**config.mk**
```make
export PLATFORM = ihp-sg13g2
export DESIGN_NAME = pong_vga_renderer
export DESIGN_NICKNAME = d
export VERILOG_FILES = /design/src/rtl/pong_vga_renderer.sv
export SDC_FILE = /design/constraint.sdc
export NUM_CORES = 1
export LEC_CHECK = 0
export BUFFER_PORTS_ARGS = -buffer_cell sg13g2_buf_4
export CAP_MARGIN = 20
export CORE_ASPECT_RATIO = 0.8
export CORE_MARGIN = 20
export CORE_UTILIZATION = 38
export DETAILED_ROUTE_END_ITERATION = 12
export HOLD_SLACK_MARGIN = 0.05
export PLACE_DENSITY = 0.55
export SETUP_SLACK_MARGIN = 0.15
export SYNTH_ARGS = -nofsm -noshare
export SYNTH_HDL_FRONTEND = slang
export SYNTH_SLANG_ARGS = --single-unit
export TNS_END_PERCENT = 100
```
**constraint.sdc**
```tcl
create_clock -name clk -period 1.8 [get_ports clk]
set_input_delay 0.18 -clock clk [delete_from_list [all_inputs] [get_ports clk]]
set_output_delay 0.18 -clock clk [all_outputs]
set_load 0.005 [all_outputs]
```
**src/rtl/pong_vga_renderer.sv**
```systemverilog
// rtl/pong_vga_renderer.sv - VGA raster timing and paddle/ball renderer
//
// Generates VGA raster timing and draws two paddles and a ball on a flat
// background. Object positions are captured once per frame, at the last clock
// of the last visible line, so every visible frame is drawn from a single
// consistent set of positions and does not tear.
//
// Ports:
//   clk          in   pixel clock
//   rst          in   asynchronous reset, active low
//   paddle_1_pos in   left paddle top Y
//   paddle_2_pos in   right paddle top Y
//   ball_pos_x   in   ball left X
//   ball_pos_y   in   ball top Y
//   hsync        out  horizontal sync, active low
//   vsync        out  vertical sync, active low
//   de           out  high while the registered pixel is in the visible area
//   rgb          out  {r[3:0],g[3:0],b[3:0]}
//   frame_start  out  one-clock pulse in the clock after positions are captured
module pong_vga_renderer #(
  parameter int          H_ACTIVE       = 640,
  parameter int          H_FRONT        = 16,
  parameter int          H_SYNC         = 96,
  parameter int          H_BACK         = 48,
  parameter int          V_ACTIVE       = 480,
  parameter int          V_FRONT        = 10,
  parameter int          V_SYNC         = 2,
  parameter int          V_BACK         = 33,
  parameter int          PADDLE_1_X     = 16,
  parameter int          PADDLE_2_X     = 616,
  parameter int          PADDLE_WIDTH   = 8,
  parameter int          PADDLE_HEIGHT  = 64,
  parameter int          BALL_SIDE_SIZE = 8,
  parameter logic [11:0] FG_COLOR       = 12'hFFF,
  parameter logic [11:0] BG_COLOR       = 12'h000,
  localparam int         HW             = $clog2(H_ACTIVE + 1),
  localparam int         VW             = $clog2(V_ACTIVE + 1)
) (
  input  logic        clk,
  input  logic        rst,
  input  logic [VW:0] paddle_1_pos,
  input  logic [VW:0] paddle_2_pos,
  input  logic [HW:0] ball_pos_x,
  input  logic [VW:0] ball_pos_y,
  output logic        hsync,
  output logic        vsync,
  output logic        de,
  output logic [11:0] rgb,
  output logic        frame_start
);

  localparam int H_TOTAL = H_ACTIVE + H_FRONT + H_SYNC + H_BACK;
  localparam int V_TOTAL = V_ACTIVE + V_FRONT + V_SYNC + V_BACK;
  localparam int HCW     = $clog2(H_TOTAL);
  localparam int VCW     = $clog2(V_TOTAL);
  // Hit-test arithmetic is one bit wider than the positions so that
  // position + size never wraps back into the visible area.
  localparam int XW      = HW + 2;
  localparam int YW      = VW + 2;

  logic [HCW-1:0] h_cnt_q, h_cnt_d;
  logic [VCW-1:0] v_cnt_q, v_cnt_d;
  logic [VW:0]    p1_q, p1_d, p2_q, p2_d, by_q, by_d;
  logic [HW:0]    bx_q, bx_d;
  logic           hsync_q, hsync_d, vsync_q, vsync_d, de_q, de_d, fs_q, fs_d;
  logic [11:0]    rgb_q, rgb_d;

  logic           h_last, v_last, visible, sample_pt;
  logic [XW-1:0]  x, bx_lo, bx_hi;
  logic [YW-1:0]  y, p1_lo, p1_hi, p2_lo, p2_hi, by_lo, by_hi;
  logic           hit_p1, hit_p2, hit_ball;

  always_comb begin
    h_last    = (h_cnt_q == HCW'(H_TOTAL - 1));
    v_last    = (v_cnt_q == VCW'(V_TOTAL - 1));
    visible   = (h_cnt_q < HCW'(H_ACTIVE)) && (v_cnt_q < VCW'(V_ACTIVE));
    sample_pt = h_last && (v_cnt_q == VCW'(V_ACTIVE - 1));

    h_cnt_d = h_last ? '0 : h_cnt_q + 1'b1;
    v_cnt_d = v_cnt_q;
    if (h_last) begin
      v_cnt_d = v_last ? '0 : v_cnt_q + 1'b1;
    end

    // Shadow registers: inputs are only looked at on the sampling clock.
    p1_d = sample_pt ? paddle_1_pos : p1_q;
    p2_d = sample_pt ? paddle_2_pos : p2_q;
    bx_d = sample_pt ? ball_pos_x   : bx_q;
    by_d = sample_pt ? ball_pos_y   : by_q;
    fs_d = sample_pt;

    x     = XW'(h_cnt_q);
    y     = YW'(v_cnt_q);
    p1_lo = YW'(p1_q);
    p1_hi = YW'(p1_q) + YW'(PADDLE_HEIGHT);
    p2_lo = YW'(p2_q);
    p2_hi = YW'(p2_q) + YW'(PADDLE_HEIGHT);
    bx_lo = XW'(bx_q);
    bx_hi = XW'(bx_q) + XW'(BALL_SIDE_SIZE);
    by_lo = YW'(by_q);
    by_hi = YW'(by_q) + YW'(BALL_SIDE_SIZE);

    hit_p1   = (x >= XW'(PADDLE_1_X)) && (x < XW'(PADDLE_1_X + PADDLE_WIDTH)) &&
               (y >= p1_lo) && (y < p1_hi);
    hit_p2   = (x >= XW'(PADDLE_2_X)) && (x < XW'(PADDLE_2_X + PADDLE_WIDTH)) &&
               (y >= p2_lo) && (y < p2_hi);
    hit_ball = (x >= bx_lo) && (x < bx_hi) && (y >= by_lo) && (y < by_hi);

    hsync_d = !((h_cnt_q >= HCW'(H_ACTIVE + H_FRONT)) &&
                (h_cnt_q <  HCW'(H_ACTIVE + H_FRONT + H_SYNC)));
    vsync_d = !((v_cnt_q >= VCW'(V_ACTIVE + V_FRONT)) &&
                (v_cnt_q <  VCW'(V_ACTIVE + V_FRONT + V_SYNC)));
    de_d    = visible;
    rgb_d   = 12'h000;
    if (visible) begin
      rgb_d = (hit_p1 || hit_p2 || hit_ball) ? FG_COLOR : BG_COLOR;
    end
  end

  always_ff @(posedge clk or negedge rst) begin
    if (!rst) begin
      h_cnt_q <= '0;
      v_cnt_q <= '0;
      p1_q    <= '0;
      p2_q    <= '0;
      bx_q    <= '0;
      by_q    <= '0;
      hsync_q <= 1'b1;
      vsync_q <= 1'b1;
      de_q    <= 1'b0;
      rgb_q   <= 12'h000;
      fs_q    <= 1'b0;
    end else begin
      h_cnt_q <= h_cnt_d;
      v_cnt_q <= v_cnt_d;
      p1_q    <= p1_d;
      p2_q    <= p2_d;
      bx_q    <= bx_d;
      by_q    <= by_d;
      hsync_q <= hsync_d;
      vsync_q <= vsync_d;
      de_q    <= de_d;
      rgb_q   <= rgb_d;
      fs_q    <= fs_d;
    end
  end

  assign hsync       = hsync_q;
  assign vsync       = vsync_q;
  assign de          = de_q;
  assign rgb         = rgb_q;
  assign frame_start = fs_q;

endmodule

```
# --- Word-level counts from Yosys, hierarchy flattened ---
# Index checks and enable logic that the tools add are counted.
classes:
  addsub: 6
  multipliers: 0
  div: 0
  n_lt_le_gt_ge: 18
  n_eq_ne: 3
  n_shift: 0
  mux: 4
  bitwise: 0
  n_reduce_logical: 17
ops:
  columns: ["op", "n"]
  rows:
  - ["10-bit by 11-bit less-than comparator with 1-bit output", 3]
  - ["10-bit greater-or-equal comparator", 3]
  - ["10-bit less-than comparator (second input constant)", 3]
  - ["12-bit 2-to-1 mux", 2]
  - ["10-bit by 7-bit adder with 11-bit output (second input constant)", 2]
  - ["10-bit by 1-bit adder with 10-bit output (second input constant)", 2]
  - ["10-bit equality test (second input constant)", 2]
  - ["10-bit greater-or-equal comparator (second input constant)", 2]
  - ["10-bit by 9-bit less-than comparator with 1-bit output (second input constant)", 2]
  - ["10-bit 2-to-1 mux", 2]
  - ["1-bit logical AND", 13]
  - ["11-bit by 4-bit adder with 12-bit output (second input constant)", 1]
  - ["10-bit by 12-bit less-than comparator with 1-bit output", 1]
  - ["10-bit by 4-bit adder with 11-bit output (second input constant)", 1]
  - ["10-bit by 11-bit greater-or-equal comparator with 1-bit output", 1]
  - ["10-bit by 9-bit equality test with 1-bit output (second input constant)", 1]
  - ["10-bit by 5-bit greater-or-equal comparator with 1-bit output (second input constant)", 1]
  - ["10-bit by 9-bit greater-or-equal comparator with 1-bit output (second input constant)", 1]
  - ["10-bit by 5-bit less-than comparator with 1-bit output (second input constant)", 1]
  - ["1-bit zero test", 2]
  - ["1-bit logical OR", 2]
totals:
  reg_bits: 77
  latchBits: 0
  ram_bits: 0
  romBits: 0
  in_bits: 43
  out_inout_bits: 16
  wordCells: 59
  memories: 0

# --- Longest topological paths before layout ---
# Gate-level depths: netlist of the first run.
logic_depth:
  depth_word: 8
  depth_mapped: 11
  ltp_nobuf: 9

# --- Least setup slack after synthesis of the first run ---
# OpenSTA, ideal clock, no wires.
synth_path:
  path_type: "register to register"
  start: "register h_cnt_q[1]"
  end: "register v_cnt_q[9]"
  t_arrival_ns: 1.464
  required_time_ns: 1.666
  setup_slack_ns: 0.202
  path_stages_with_launch: 12
  path_buffers: 2
  synth_period_minus_slack_ns: 1.598
  cell_sequence: "dfrbpq_1 > buf_8 > nand4_1 > nor2_2 > nand3_1 > nor3_2 > and4_1 > buf_8 > nor2b_2 > nor2b_2 > xnor2_1 > a21oi_1"
synth_via:
  elab_chain_len: 1
synth_lines:
  columns: ["item", "line_no", "text"]
  rows:
  - ["start: declaration", "61", "logic [HCW-1:0] h_cnt_q, h_cnt_d;"]
  - ["start signal: assignment", "134", "h_cnt_q <= h_cnt_d;"]
  - ["10-bit equality test", "74", "h_last = (h_cnt_q == HCW'(H_TOTAL - 1));"]
  - ["end signal: assignment", "135", "v_cnt_q <= v_cnt_d;"]
  - ["end: declaration", "62", "logic [VCW-1:0] v_cnt_q, v_cnt_d;"]
# No other way between the ends.
# A chain may end at the register's enable or synchronous reset.

# --- Worst setup path after layout of the first run ---
layout_path:
  start: "register by_q[4]"
  end: "register rgb_q[10] (netlist: rgb[10])"
layout_via:
  elab_chain_len: 6
  elab_cells_between_ends: 8
  classes_between: "1 x add/sub; 2 x order compare; 2 x mux; 3 x reduce/logical"
layout_lines:
  columns: ["item", "line_no", "text"]
  rows:
  - ["start: declaration", "63", "logic [VW:0] p1_q, p1_d, p2_q, p2_d, by_q, by_d;"]
  - ["start signal: assignment", "139", "by_q <= by_d;"]
  - ["10-bit by 4-bit adder with 11-bit output / 10-bit greater-or-equal comparator (equally long branches)", "101, 107", null]
  - ["10-bit by 11-bit less-than comparator with 1-bit output / 1-bit logical AND (equally long branches)", "107", "hit_ball = (x >= bx_lo) && (x < bx_hi) && (y >= by_lo) && (y < by_hi);"]
  - ["1-bit logical AND (*)", "107", null]
  - ["1-bit logical OR (*)", "116", "rgb_d = (hit_p1 || hit_p2 || hit_ball) ? FG_COLOR : BG_COLOR;"]
  - ["12-bit 2-to-1 mux (*)", "116", null]
  - ["12-bit 2-to-1 mux (*)", "115", "if (visible) begin"]
  - ["end signal: assignment", "143", "rgb_q <= rgb_d;"]
  - ["end: declaration", "66", "logic [11:0] rgb_q, rgb_d;"]
# Mark *: on every way between the ends. The rest lies on a longest branch, timed or not.

==> run_results.csv, run 1 <==
group,metric,value,unit
cts,clk_latency,0.29,ns
timing,timing.max_slew.rel_slack,90.4,%
setup_path,timing.critical_path.mode_cell,"a221oi_1",
setup_path,crit_required,1.97,ns
floorplanning,tap_cells,0,
global_route,grt_usage,6.40,%
setup_path,crit_start,"by_q[4]$_DFFE_PN0P_",
timing,rsz0062_at_grt,"no",
global_route,antenna_found_initial,0,
yosys,yosysMostFrequentCell,"dfrbpq_1",
setup_path,cp_slowest_cell,"a221oi_1",
yosys,ys_seq_area_share,41.8,%
routing,metal4_length,266,µm
floorplanning,dieWidth,199,µm
floorplanning,initial_core_util,39.0,%
setup_path,timing.rr.end,"rgb[10]$_DFF_PN0_",
routing,routed_wirelength,15800,µm
placement,placed_area,8280,µm²
placement,dp_hpwl,12500,µm
status,violations,"fanout limit",
yosys,synth_seq_cells,66,
cts,cts_tree,"built",
cts,cts_num_sinks,66,
routing,dr.pass1.iters,4,
yosys,synth.avg_cell_area,15.4,µm²
global_route,grt_max_degree,17,
timing,drv_fanout,1,
routing,top_layer,"Metal5",
yosys,synth.top_cells.by_count,"66 x dfrbpq_1, 61 x o21ai_1, 52 x nand2_1",
cts,cts_buffers,17,
yosys,synth_area_leaders,"dfrbpq_1 42%, o21ai_1 7.2%, mux2_1 6.3%, nand2_1 4.9%, buf_8 3.7%",
routing,ant_nets,0,
yosys,synth_cell_types,36,
floorplanning,die_h,168,µm
yosys,syn_inst,502,
setup_path,slowest_delay,0.24,ns
timing,hold_viol_final,0,
power_and_ir_drop,ir_worst_vdd,0.0139,V
power_and_ir_drop,power.density,424,nW/µm²
cts,htreeDepth,4,
routing,post_drt_wl_per_cell,25.8,µm
final_layout,diodes,0,
yosys,synth_warnings,1,
global_route,grt_pass1_vias,3787,
floorplanning,die_area,33400,µm²
routing,vias,3702,
timing,finalSetupViolations,0,
setup_path,crit_fanout,6,
final_layout,area_growth,22.6,%
yosys,yosys.area.top_type,"dfrbpq_1",
timing,fin_crit_sh,86.1,%
final_layout,drive_above_1_share,16.3,%
run,cap_violations,0,
floorplanning,io_pins,59,
yosys,netlist_area,7730,µm²
routing,wl_metal3,7560,µm
setup_path,cp-end-kind,"register",
power_and_ir_drop,p_leak,712,nW
yosys,syn_nets,545,
yosys,synth_flop_cell,"dfrbpq_1",
routing,drt-initial-drc-count,254,
setup_path,r2r_start,"by_q[4]$_DFFE_PN0P_",
cts,cts.clk_slew.worst_paths,0.03,ns
final_layout,fillers,1178,
timing,min_period,1.55,ns
cts,clock_path_buffers,2,
power_and_ir_drop,fin_total_pwr,4.02,mW
setup_path,cp_data_arrival_time,1.72,ns
timing,finalSetupTns,0,ns
setup_path,cp_cell_sequence,"nand2_1 > nor2_1 > xnor2_1 > a221oi_1 > a221oi_1 > a221oi_1 > o21ai_1 > or4_1 > nand3_1",
timing,finalMaxSlewViolations,0,
global_route,grt_pass1_wl,24600,µm
final_layout,nets,645,
final_layout,final_cell_area,9480,µm²
setup_path,reg2reg_depth,9,
setup_path,worstSetupPathType,"register to register",
setup_path,crit_end,"rgb[10]$_DFF_PN0_",
setup_path,start_kind,"register",
routing,routedLengthmetal2,7980,µm
placement,place.gp.congestion,0.500,
yosys,synth.top_cell.area_share,41.8,%
status,status,"complete, but fails checks",
timing,fmax,0.645,GHz
hold_path,holdCritPathClass,"input pin to register",
timing,tightest_slew,0.240,ns
global_route,overflow,0,
cts,clockRootBuffer,"buf_8",
timing,skew,0.00669,ns
placement,portBuffers,58,
setup_path,r2r_slack,0.25,ns
floorplanning,core_area,19800,µm²
floorplanning,rows,33,
routing,via_per_inst,6.03,
routing,drc_errors,0,
==> critical path: cells and delay by family (launching register included) <==
kind / cells / cell delay, ns
compound gates: 4 / 0.64
simple gates: 4 / 0.44
flops: 1 / 0.23
xor+xnor: 1 / 0.12
==> sequential cells by signal, indices dropped and copies added, names as in the netlist <==
signal,flops
p2_q,10
p1_q,10
rgb,1
by_q,10
v_cnt_q,10
de,1
vsync,1
bx_q,11
frame_start,1
h_cnt_q,10
hsync,1
==> cell usage in the layout, fill, tap and decap left out, types with 6 or more instances in the layout <==
master         count
buf_4             61
nor2_1            31
nand4_1            9
inv_1             45
xnor2_1           16
nor2b_1           16
buf_1             46
dfrbpq_1          62
nor4_1             6
dlygate4sd3_1     17
mux2_1            27
buf_16            16
a21oi_1           31
nand2b_1          24
a221oi_1          14
nor3_1            11
nand2_1           52
and3_1             6
nand3_1           12
o21ai_1           61
==> per-layer routing <==
| metal | global-route usage, % | up-vias |
|---|---|---|
| Metal1 | - | 1975 |
| Metal2 | 14.8 | 1657 |
| Metal3 | 11.1 | 68 |
| Metal4 | 0 | 2 |
| Metal5 | 0 | - |
==> kinds of logic after synthesis <==
family	after synthesis	synth area share [%]
simple gates	195	22.9
buf+inv	81	10.8
xor+xnor	18	3.38
compound gates	115	14.8
mux	27	6.34
flops	66	41.8
==> where the power goes <==
group	internal, mW	switching, mW
clock	1.35	0.546
sequential	1.94	0.0201
combinational	0.105	0.0625
==> how the worst min path moves through the flow <==
| stage | cells after the start | to | slack (ns) | startpoint |
|---|---|---|---|---|
| after detailed placement | 1 | h_cnt_q[0]$_DFF_PN0_ | 0.31 | h_cnt_q[0]$_DFF_PN0_ |
| after global routing | 2 | p1_q[2]$_DFFE_PN0P_ | 0.05 | paddle_1_pos[2] |
| final | 3 | by_q[9]$_DFFE_PN0P_ | 0.07 | ball_pos_y[9] |
| after global placement | 1 | h_cnt_q[0]$_DFF_PN0_ | 0.31 | h_cnt_q[0]$_DFF_PN0_ |
| after floorplan | 0 | bx_q[0]$_DFFE_PN0P_ | 0.28 | rst |
| after CTS | 2 | bx_q[7]$_DFFE_PN0P_ | 0.06 | ball_pos_x[7] |
==> stage by stage <==
stage          util (%)  setup WS (ns)  instances  hold slack [ns]
2_1_floorplan         -          0.202        502            0.276
3_3_place_gp       41.8          0.227        559            0.308
3_5_place_dp       41.8          0.177        559            0.309
4_1_cts            47.0          0.157        603           0.0574
5_1_grt            47.9          0.152        614           0.0541
6_report           47.9          0.250        614           0.0728
==> cell type report <==
class                   instances  area, µm²  area share (%)
multi-input cells             355       3680            38.8
repair buffers                129       1560            16.4
clock buffers                  17        749            7.90
clock inverters                14       76.2           0.804
inverters                      33        183            1.93
flip-flops and latches         66       3240            34.2
==> timing repair <==
| item | CTS | global route |
|---|---|---|
| gates resized for setup | 0 | 12 |
| hold endpoints to repair | 13 | 4 |
| setup buffers | 0 | 7 |
| setup endpoints to repair | 0 | 43 |
| hold buffers | 13 | 4 |
No activity file was read; power rests on OpenSTA's default activity.
==> run 2, diff against run 1 <==
- CORE_ASPECT_RATIO: 0.8 -> not set
==> run 2 against run 1 <==
  * The run still ends with fanout limit unresolved
  * Sequential share of layout area up 0.37 points
  * Flip-flop and latch count unchanged
  * Worst setup slack lost 0.0020 ns
  * Critical path depth stayed put
  * Clock skew fell by 0.0026 ns
  * Clock power about the same
  * Worst hold slack got worse by 0.0062 ns
  * Core utilization down 0.74 points
  * Sequential power barely moved
  * Design area is 1.3% lower
  * Combinational power fell by 7%
  * Routed wire length is 1.1% lower
==> run_results.csv, run 2 (same netlist as run 1, synthesis figures left out) <==
group,metric,value,unit
status,status,"complete, but fails checks",
status,violations,"fanout limit",
final_layout,area_growth,21.1,%
final_layout,ff_latch_area,3230,µm²
routing,drt-initial-drc-count,177,
placement,dp_hpwl,12200,µm
global_route,antenna_found_initial,0,
floorplanning,core_area,19900,µm²
final_layout,mostFrequentLayoutCells,"66 x dfrbpq_1, 62 x buf_4, 61 x o21ai_1, 52 x nand2_1, 45 x inv_1",
setup_path,worstSetupPathType,"register to register",
cts,cts.clk_slew.worst_paths,0.03,ns
timing,fmax,0.644,GHz
timing,min_period,1.55,ns
hold_path,min_from,"paddle_2_pos[9]",
timing,hold_viol_final,0,
cts,clockRootBuffer,"buf_8",
power_and_ir_drop,sw_frac_of_total,16.2,%
setup_path,cp-end-kind,"register",
timing,finalMaxSlewViolations,0,
run,cap_violations,0,
routing,vias,3713,
final_layout,nets,636,
routing,via_per_inst,6.14,
timing,fin_crit_sh,86.2,%
final_layout,diodes,0,
hold_path,holdCritPathClass,"input pin to register",
routing,routed_wirelength,15700,µm
power_and_ir_drop,p_switching,0.654,mW
timing,finalSetupViolations,0,
floorplanning,dieWidth,183,µm
setup_path,crit_required,1.97,ns
routing,post_drt_wl_per_cell,25.9,µm
floorplanning,tap_cells,0,
global_route,grt_max_degree,17,
global_route,grt_pass1_vias,3791,
timing,drv_fanout,1,
timing,finalSetupTns,0,ns
cts,clock_path_buffers,2,
floorplanning,rows,37,
floorplanning,io_pins,59,
floorplanning,die_area,33400,µm²
power_and_ir_drop,power_frac_seq,48.5,%
routing,dr.pass1.iters,4,
routing,drc_errors,0,
routing,ant_nets,0,
final_layout,fillers,1162,
global_route,overflow,0,
power_and_ir_drop,ir_worst_vdd,0.0128,V
cts,htreeDepth,4,
power_and_ir_drop,internal_power,3.39,mW
power_and_ir_drop,p_clk_share,47.6,%
final_layout,regMostFlops,"bx_q",
setup_path,r2r_start,"bx_q[3]$_DFFE_PN0P_",
cts,cts_num_sinks,66,
final_layout,drive_above_1_share,16.2,%
power_and_ir_drop,power.density,432,nW/µm²
timing,tightest_slew,0.253,ns
global_route,grt_usage,6.42,%
final_layout,final_common_cell,"dfrbpq_1",
cts,cts_buffers,17,
setup_path,start_kind,"register",
setup_path,r2r_slack,0.25,ns
placement,portBuffers,58,
setup_path,cp_data_arrival_time,1.72,ns
timing,skew,0.00408,ns
placement,place.gp.congestion,0.521,
cts,clk_latency,0.29,ns
cts,cts_tree,"built",
setup_path,crit_start,"bx_q[3]$_DFFE_PN0P_",
final_layout,multi_input_area,3680,µm²
global_route,grt_pass1_wl,24500,µm
floorplanning,die_h,183,µm
power_and_ir_drop,p_leak,723,nW
timing,rsz0062_at_grt,"yes",
final_layout,largest_reg_flops,11,
setup_path,crit_fanout,7,
timing,timing.max_slew.rel_slack,89.9,%
final_layout,layout.cells.non_filler,605,
placement,dp.cells,557,
power_and_ir_drop,combPwrFrac,3.9,%
floorplanning,initial_core_util,38.9,%
-- run 2: changes by cell type in the layout (fill, tap and decap cells not counted) --
| cell | delta |
|---|---|
| and3_1 | +1 |
| buf_4 | +1 |
| buf_2 | +3 |
| dlygate4sd3_1 | -5 |
| dfrbpq_1 | +4 |
| and3_2 | -1 |
| dfrbpq_2 | -4 |
| buf_8 | -1 |
| buf_1 | -7 |
-- run 2: power by group through the flow --
stage	combinational [mW]	clock, mW	sequential [mW]
5_1_grt	0.171	2.02	1.96
4_1_cts	0.158	1.95	1.96
3_3_place_gp	0.139	0	1.97
6_report	0.157	1.92	1.96
2_1_floorplan	0.0651	0	1.96
3_5_place_dp	0.141	0	1.97
-- run 2: final timing paths --
check,end,cells after the start
setup / recovery,rgb[10]$_DFF_PN0_,9
hold / removal,p2_q[9]$_DFFE_PN0P_,3
setup reg to reg,rgb[10]$_DFF_PN0_,9
hold reg to reg,p1_q[0]$_DFFE_PN0P_,1
max in group asynchronous,hsync$_DFF_PN1_,3
min in group asynchronous,p2_q[6]$_DFFE_PN0P_,1
-- run 2: critical path, cell delays in order, from the launching register on --
cell and delay (ns):
dfrbpq_1 0.25, nand3_1 0.21, and2_1 0.13, o21ai_1 0.09
and3_1 0.21, nor2_1 0.06, o21ai_1 0.12, a221oi_1 0.10
or4_1 0.21, nand3_1 0.04
-- run 2: through the flow --
step / area, µm² / setup WS, ns / util [%] / hold WS (ns) / power, mW
3_3_place_gp: 8250 / 0.133 / 41.5 / 0.304 / 2.11
2_1_floorplan: 7730 / 0.202 / - / 0.276 / 2.03
6_report: 9360 / 0.248 / 47.1 / 0.0666 / 4.04
3_5_place_dp: 8250 / 0.0255 / 41.5 / 0.307 / 2.12
4_1_cts: 9290 / 0.159 / 46.7 / 0.0578 / 4.07
5_1_grt: 9360 / 0.124 / 47.1 / 0.0526 / 4.16
-- run 2: repair_timing --
item,CTS,global route
setup buffers,1,4
setup endpoints to repair,28,43
pin swaps,1,5
gates resized for setup,4,9
hold buffers,12,0
gates cloned,0,0
hold endpoints to repair,12,0
-- run 2: final cells by class --
type	count	area share [%]
repair buffers	120	15.4
inverters	33	1.96
clock inverters	14	0.814
multi-input cells	355	39.3
clock buffers	17	8.00
flip-flops and latches	66	34.5
-- run 2: routing by layer --
layer,wire [µm],GRT usage [%],vias up
Metal5,2,0,-
Metal4,550,0.175,2
Metal3,7190,10.4,83
Metal2,7930,15.7,1664
Metal1,-,-,1964
==> run 3, diff against run 2 <==
- ABC_AREA: not set -> 1
==> run 3 against run 2 <==
  * The flow still finishes with violations (fanout limit)
  * Core utilization is 3.7 points higher
  * Worst hold slack better by 0.0065 ns
  * Sequential share of layout area is 0.90 points lower
  * Total power is 2.1% lower
  * First-iteration DRC count is 10% lower
  * Critical path type unchanged
  * Largest power group unchanged
==> run_results.csv, run 3 <==
group,metric,value,unit
cts,cts_num_sinks,66,
floorplanning,initial_core_util,39.2,%
yosys,synth.avg_cell_area,13.7,µm²
yosys,synth_area_leaders,"dfrbpq_1 44%, nand2_1 13%, nor2_1 6.7%, inv_1 4.8%, mux2_1 4.4%",
floorplanning,die_h,180,µm
cts,htreeDepth,4,
power_and_ir_drop,p_leak,647,nW
timing,holdWs,0.0731,ns
final_layout,regMostFlops,"bx_q",
final_layout,area_growth,29.9,%
final_layout,diodes,0,
floorplanning,tap_cells,0,
cts,cts.clk_slew.worst_paths,0.03,ns
global_route,grt_pass1_wl,23100,µm
placement,dp_hpwl,11200,µm
floorplanning,die_area,32300,µm²
setup_path,crit_fanout,8,
global_route,antenna_found_initial,0,
final_layout,final_common_cell,"nand2_1",
yosys,yosys.area.top_type,"dfrbpq_1",
yosys,synth_seq_cells,66,
final_layout,ff_latch_area,3240,µm²
status,status,"complete, but fails checks",
routing,dr.pass1.iters,4,
yosys,ys_seq_area_share,43.6,%
timing,hold_viol_final,0,
routing,vias,3748,
setup_path,timing.rr.end,"bx_q[7]$_DFFE_PN0P_",
setup_path,cp_data_arrival_time,1.77,ns
timing,finalMaxSlewViolations,0,
yosys,netlist_area,7420,µm²
yosys,synth.top_cell.area_share,43.6,%
hold_path,holdCritPathClass,"input pin to register",
yosys,syn_inst,542,
setup_path,reg2reg_depth,15,
timing,min_period,1.61,ns
global_route,grt_usage,6.39,%
routing,post_drt_wl_per_cell,21.8,µm
setup_path,crit_end,"bx_q[7]$_DFFE_PN0P_",
final_layout,layout.cells.non_filler,673,
yosys,synth_flop_cell,"dfrbpq_1",
final_layout,largest_reg_flops,11,
power_and_ir_drop,fin_total_pwr,3.95,mW
setup_path,cp_cell_sequence,"nand2_2 > nor2_2 > nand2_2 > nand2b_2 > nor2_2 > inv_2 > nor2_2 > inv_2 > nor4_2 > inv_2 > nor3_2 > buf_8 > buf_2 > nand2_1 > o21ai_1",
yosys,synth.top_cells.by_count,"135 x nand2_1, 68 x nor2_1, 66 x dfrbpq_1, 66 x inv_1, 36 x o21ai_1",
timing,drv_fanout,1,
setup_path,r2r_slack,0.19,ns
cts,clk_latency,0.30,ns
setup_path,cp_slowest_cell,"dfrbpq_2",
final_layout,fillers,1123,
power_and_ir_drop,ir_worst_vdd,0.0154,V
placement,dp.cells,604,
routing,via_per_inst,5.57,
placement,portBuffers,58,
yosys,synth_warnings,1,
cts,cts_buffers,17,
setup_path,worstSetupPathType,"register to register",
global_route,grt_max_degree,17,
final_layout,drive_above_1_share,15.6,%
placement,place.gp.congestion,0.487,
timing,fin_ws,0.195,ns
setup_path,slowest_delay,0.19,ns
global_route,grt_pass1_vias,3787,
cts,clock_path_buffers,2,
yosys,syn_nets,585,
yosys,yosysMostFrequentCell,"nand2_1",
timing,tightest_slew,0.251,ns
timing,finalSetupTns,0,ns
placement,pre_cts_ws,0.144,ns
routing,drc_errors,0,
setup_path,cp-end-kind,"register",
yosys,synth_cell_types,31,
timing,skew,0.0106,ns
timing,fin_crit_sh,89.2,%
floorplanning,core_area,18900,µm²
timing,fmax,0.623,GHz
floorplanning,rows,36,
cts,cts_tree,"built",
status,violations,"fanout limit",
run,cap_violations,0,
final_layout,mostFrequentLayoutCells,"132 x nand2_1, 78 x inv_1, 68 x nor2_1, 62 x dfrbpq_1, 60 x buf_4",
setup_path,crit_required,1.96,ns
timing,rsz0062_at_grt,"yes",
setup_path,start_kind,"register",
cts,clockRootBuffer,"buf_8",
timing,timing.max_slew.rel_slack,90.0,%
routing,drt-initial-drc-count,159,
power_and_ir_drop,power.density,410,nW/µm²
floorplanning,dieWidth,180,µm
final_layout,multi_input_area,3470,µm²
timing,finalSetupViolations,0,
setup_path,crit_start,"h_cnt_q[0]$_DFF_PN0_",
setup_path,r2r_start,"h_cnt_q[0]$_DFF_PN0_",
final_layout,nets,704,
floorplanning,io_pins,59,
routing,routed_wirelength,14700,µm
routing,ant_nets,0,
global_route,overflow,0,
[run 3: changes by cell type after synthesis, sizes merged, moves of 17 or more]
cell | previous run | this run
buf | 48 | 30
nor2 | 33 | 71
inv | 33 | 69
o21ai | 61 | 36
nand2b | 24 | 7
nand2 | 53 | 137
[run 3: metal layers]
metal	global-route usage (%)	share of wire [%]	wire length (µm)
Metal5	0	0.11	16
Metal4	0	2.2	322
Metal3	10.2	44	6520
Metal2	16.0	53	7820
[run 3: area by class of cell]
| type | count | area share, % |
|---|---|---|
| inverters | 69 | 4.03 |
| repair buffers | 130 | 17.8 |
| flip-flops and latches | 66 | 33.6 |
| clock buffers | 17 | 7.78 |
| clock inverters | 14 | 0.791 |
| multi-input cells | 377 | 36.0 |
[run 3: cells by family after synthesis]
| kind of cell | count (synthesis) | share of synthesized area (%) |
|---|---|---|
| mux | 18 | 4.40 |
| xor+xnor | 24 | 4.70 |
| flops | 66 | 43.6 |
| buf+inv | 99 | 9.81 |
| compound gates | 75 | 9.85 |
| simple gates | 260 | 27.6 |
[run 3: critical path, delay by kind of cell, from the launching register on]
family	cells	cell delay, ns
AND/OR/NAND/NOR	9	0.85
AO/OA/AOI/OAI	1	0.04
buffers and inverters	5	0.37
flip-flops	1	0.19
[run 3: worst min path at each step]
| stage | startpoint | to | slack [ns] | cells past startpoint |
|---|---|---|---|---|
| after CTS | paddle_1_pos[2] | p1_q[2]$_DFFE_PN0P_ | 0.06 | 2 |
| after global routing | ball_pos_y[0] | by_q[0]$_DFFE_PN0P_ | 0.06 | 2 |
| after floorplan | h_cnt_q[2]$_DFF_PN0_ | h_cnt_q[2]$_DFF_PN0_ | 0.26 | 1 |
| final | paddle_2_pos[2] | p2_q[2]$_DFFE_PN0P_ | 0.07 | 2 |
| after detailed placement | h_cnt_q[2]$_DFF_PN0_ | h_cnt_q[2]$_DFF_PN0_ | 0.29 | 1 |
| after global placement | h_cnt_q[2]$_DFF_PN0_ | h_cnt_q[2]$_DFF_PN0_ | 0.27 | 1 |
[run 3: repair_timing]
action / in CTS / in global routing
gates resized for setup: 2 / 24
pin swaps: 0 / 6
setup buffers: 0 / 13
hold endpoints to repair: 23 / 2
setup endpoints to repair: 5 / 37
hold buffers: 23 / 2
[run 3: through the flow]
| step | util, % | instance area, µm² |
|---|---|---|
| floorplan | - | 7420 |
| CTS | 49.5 | 9380 |
| finish | 50.9 | 9630 |
| detailed placement | 43.2 | 8180 |
| global placement | 43.2 | 8180 |
| global route | 50.9 | 9630 |
[run 3: where the power goes]
part / switching (mW) / internal, mW / total, mW
clock network: 0.556 / 1.35 / 1.91
registers: 0.00908 / 1.91 / 1.92
logic: 0.0416 / 0.0897 / 0.131
total: 0.607 / 3.35 / 3.95
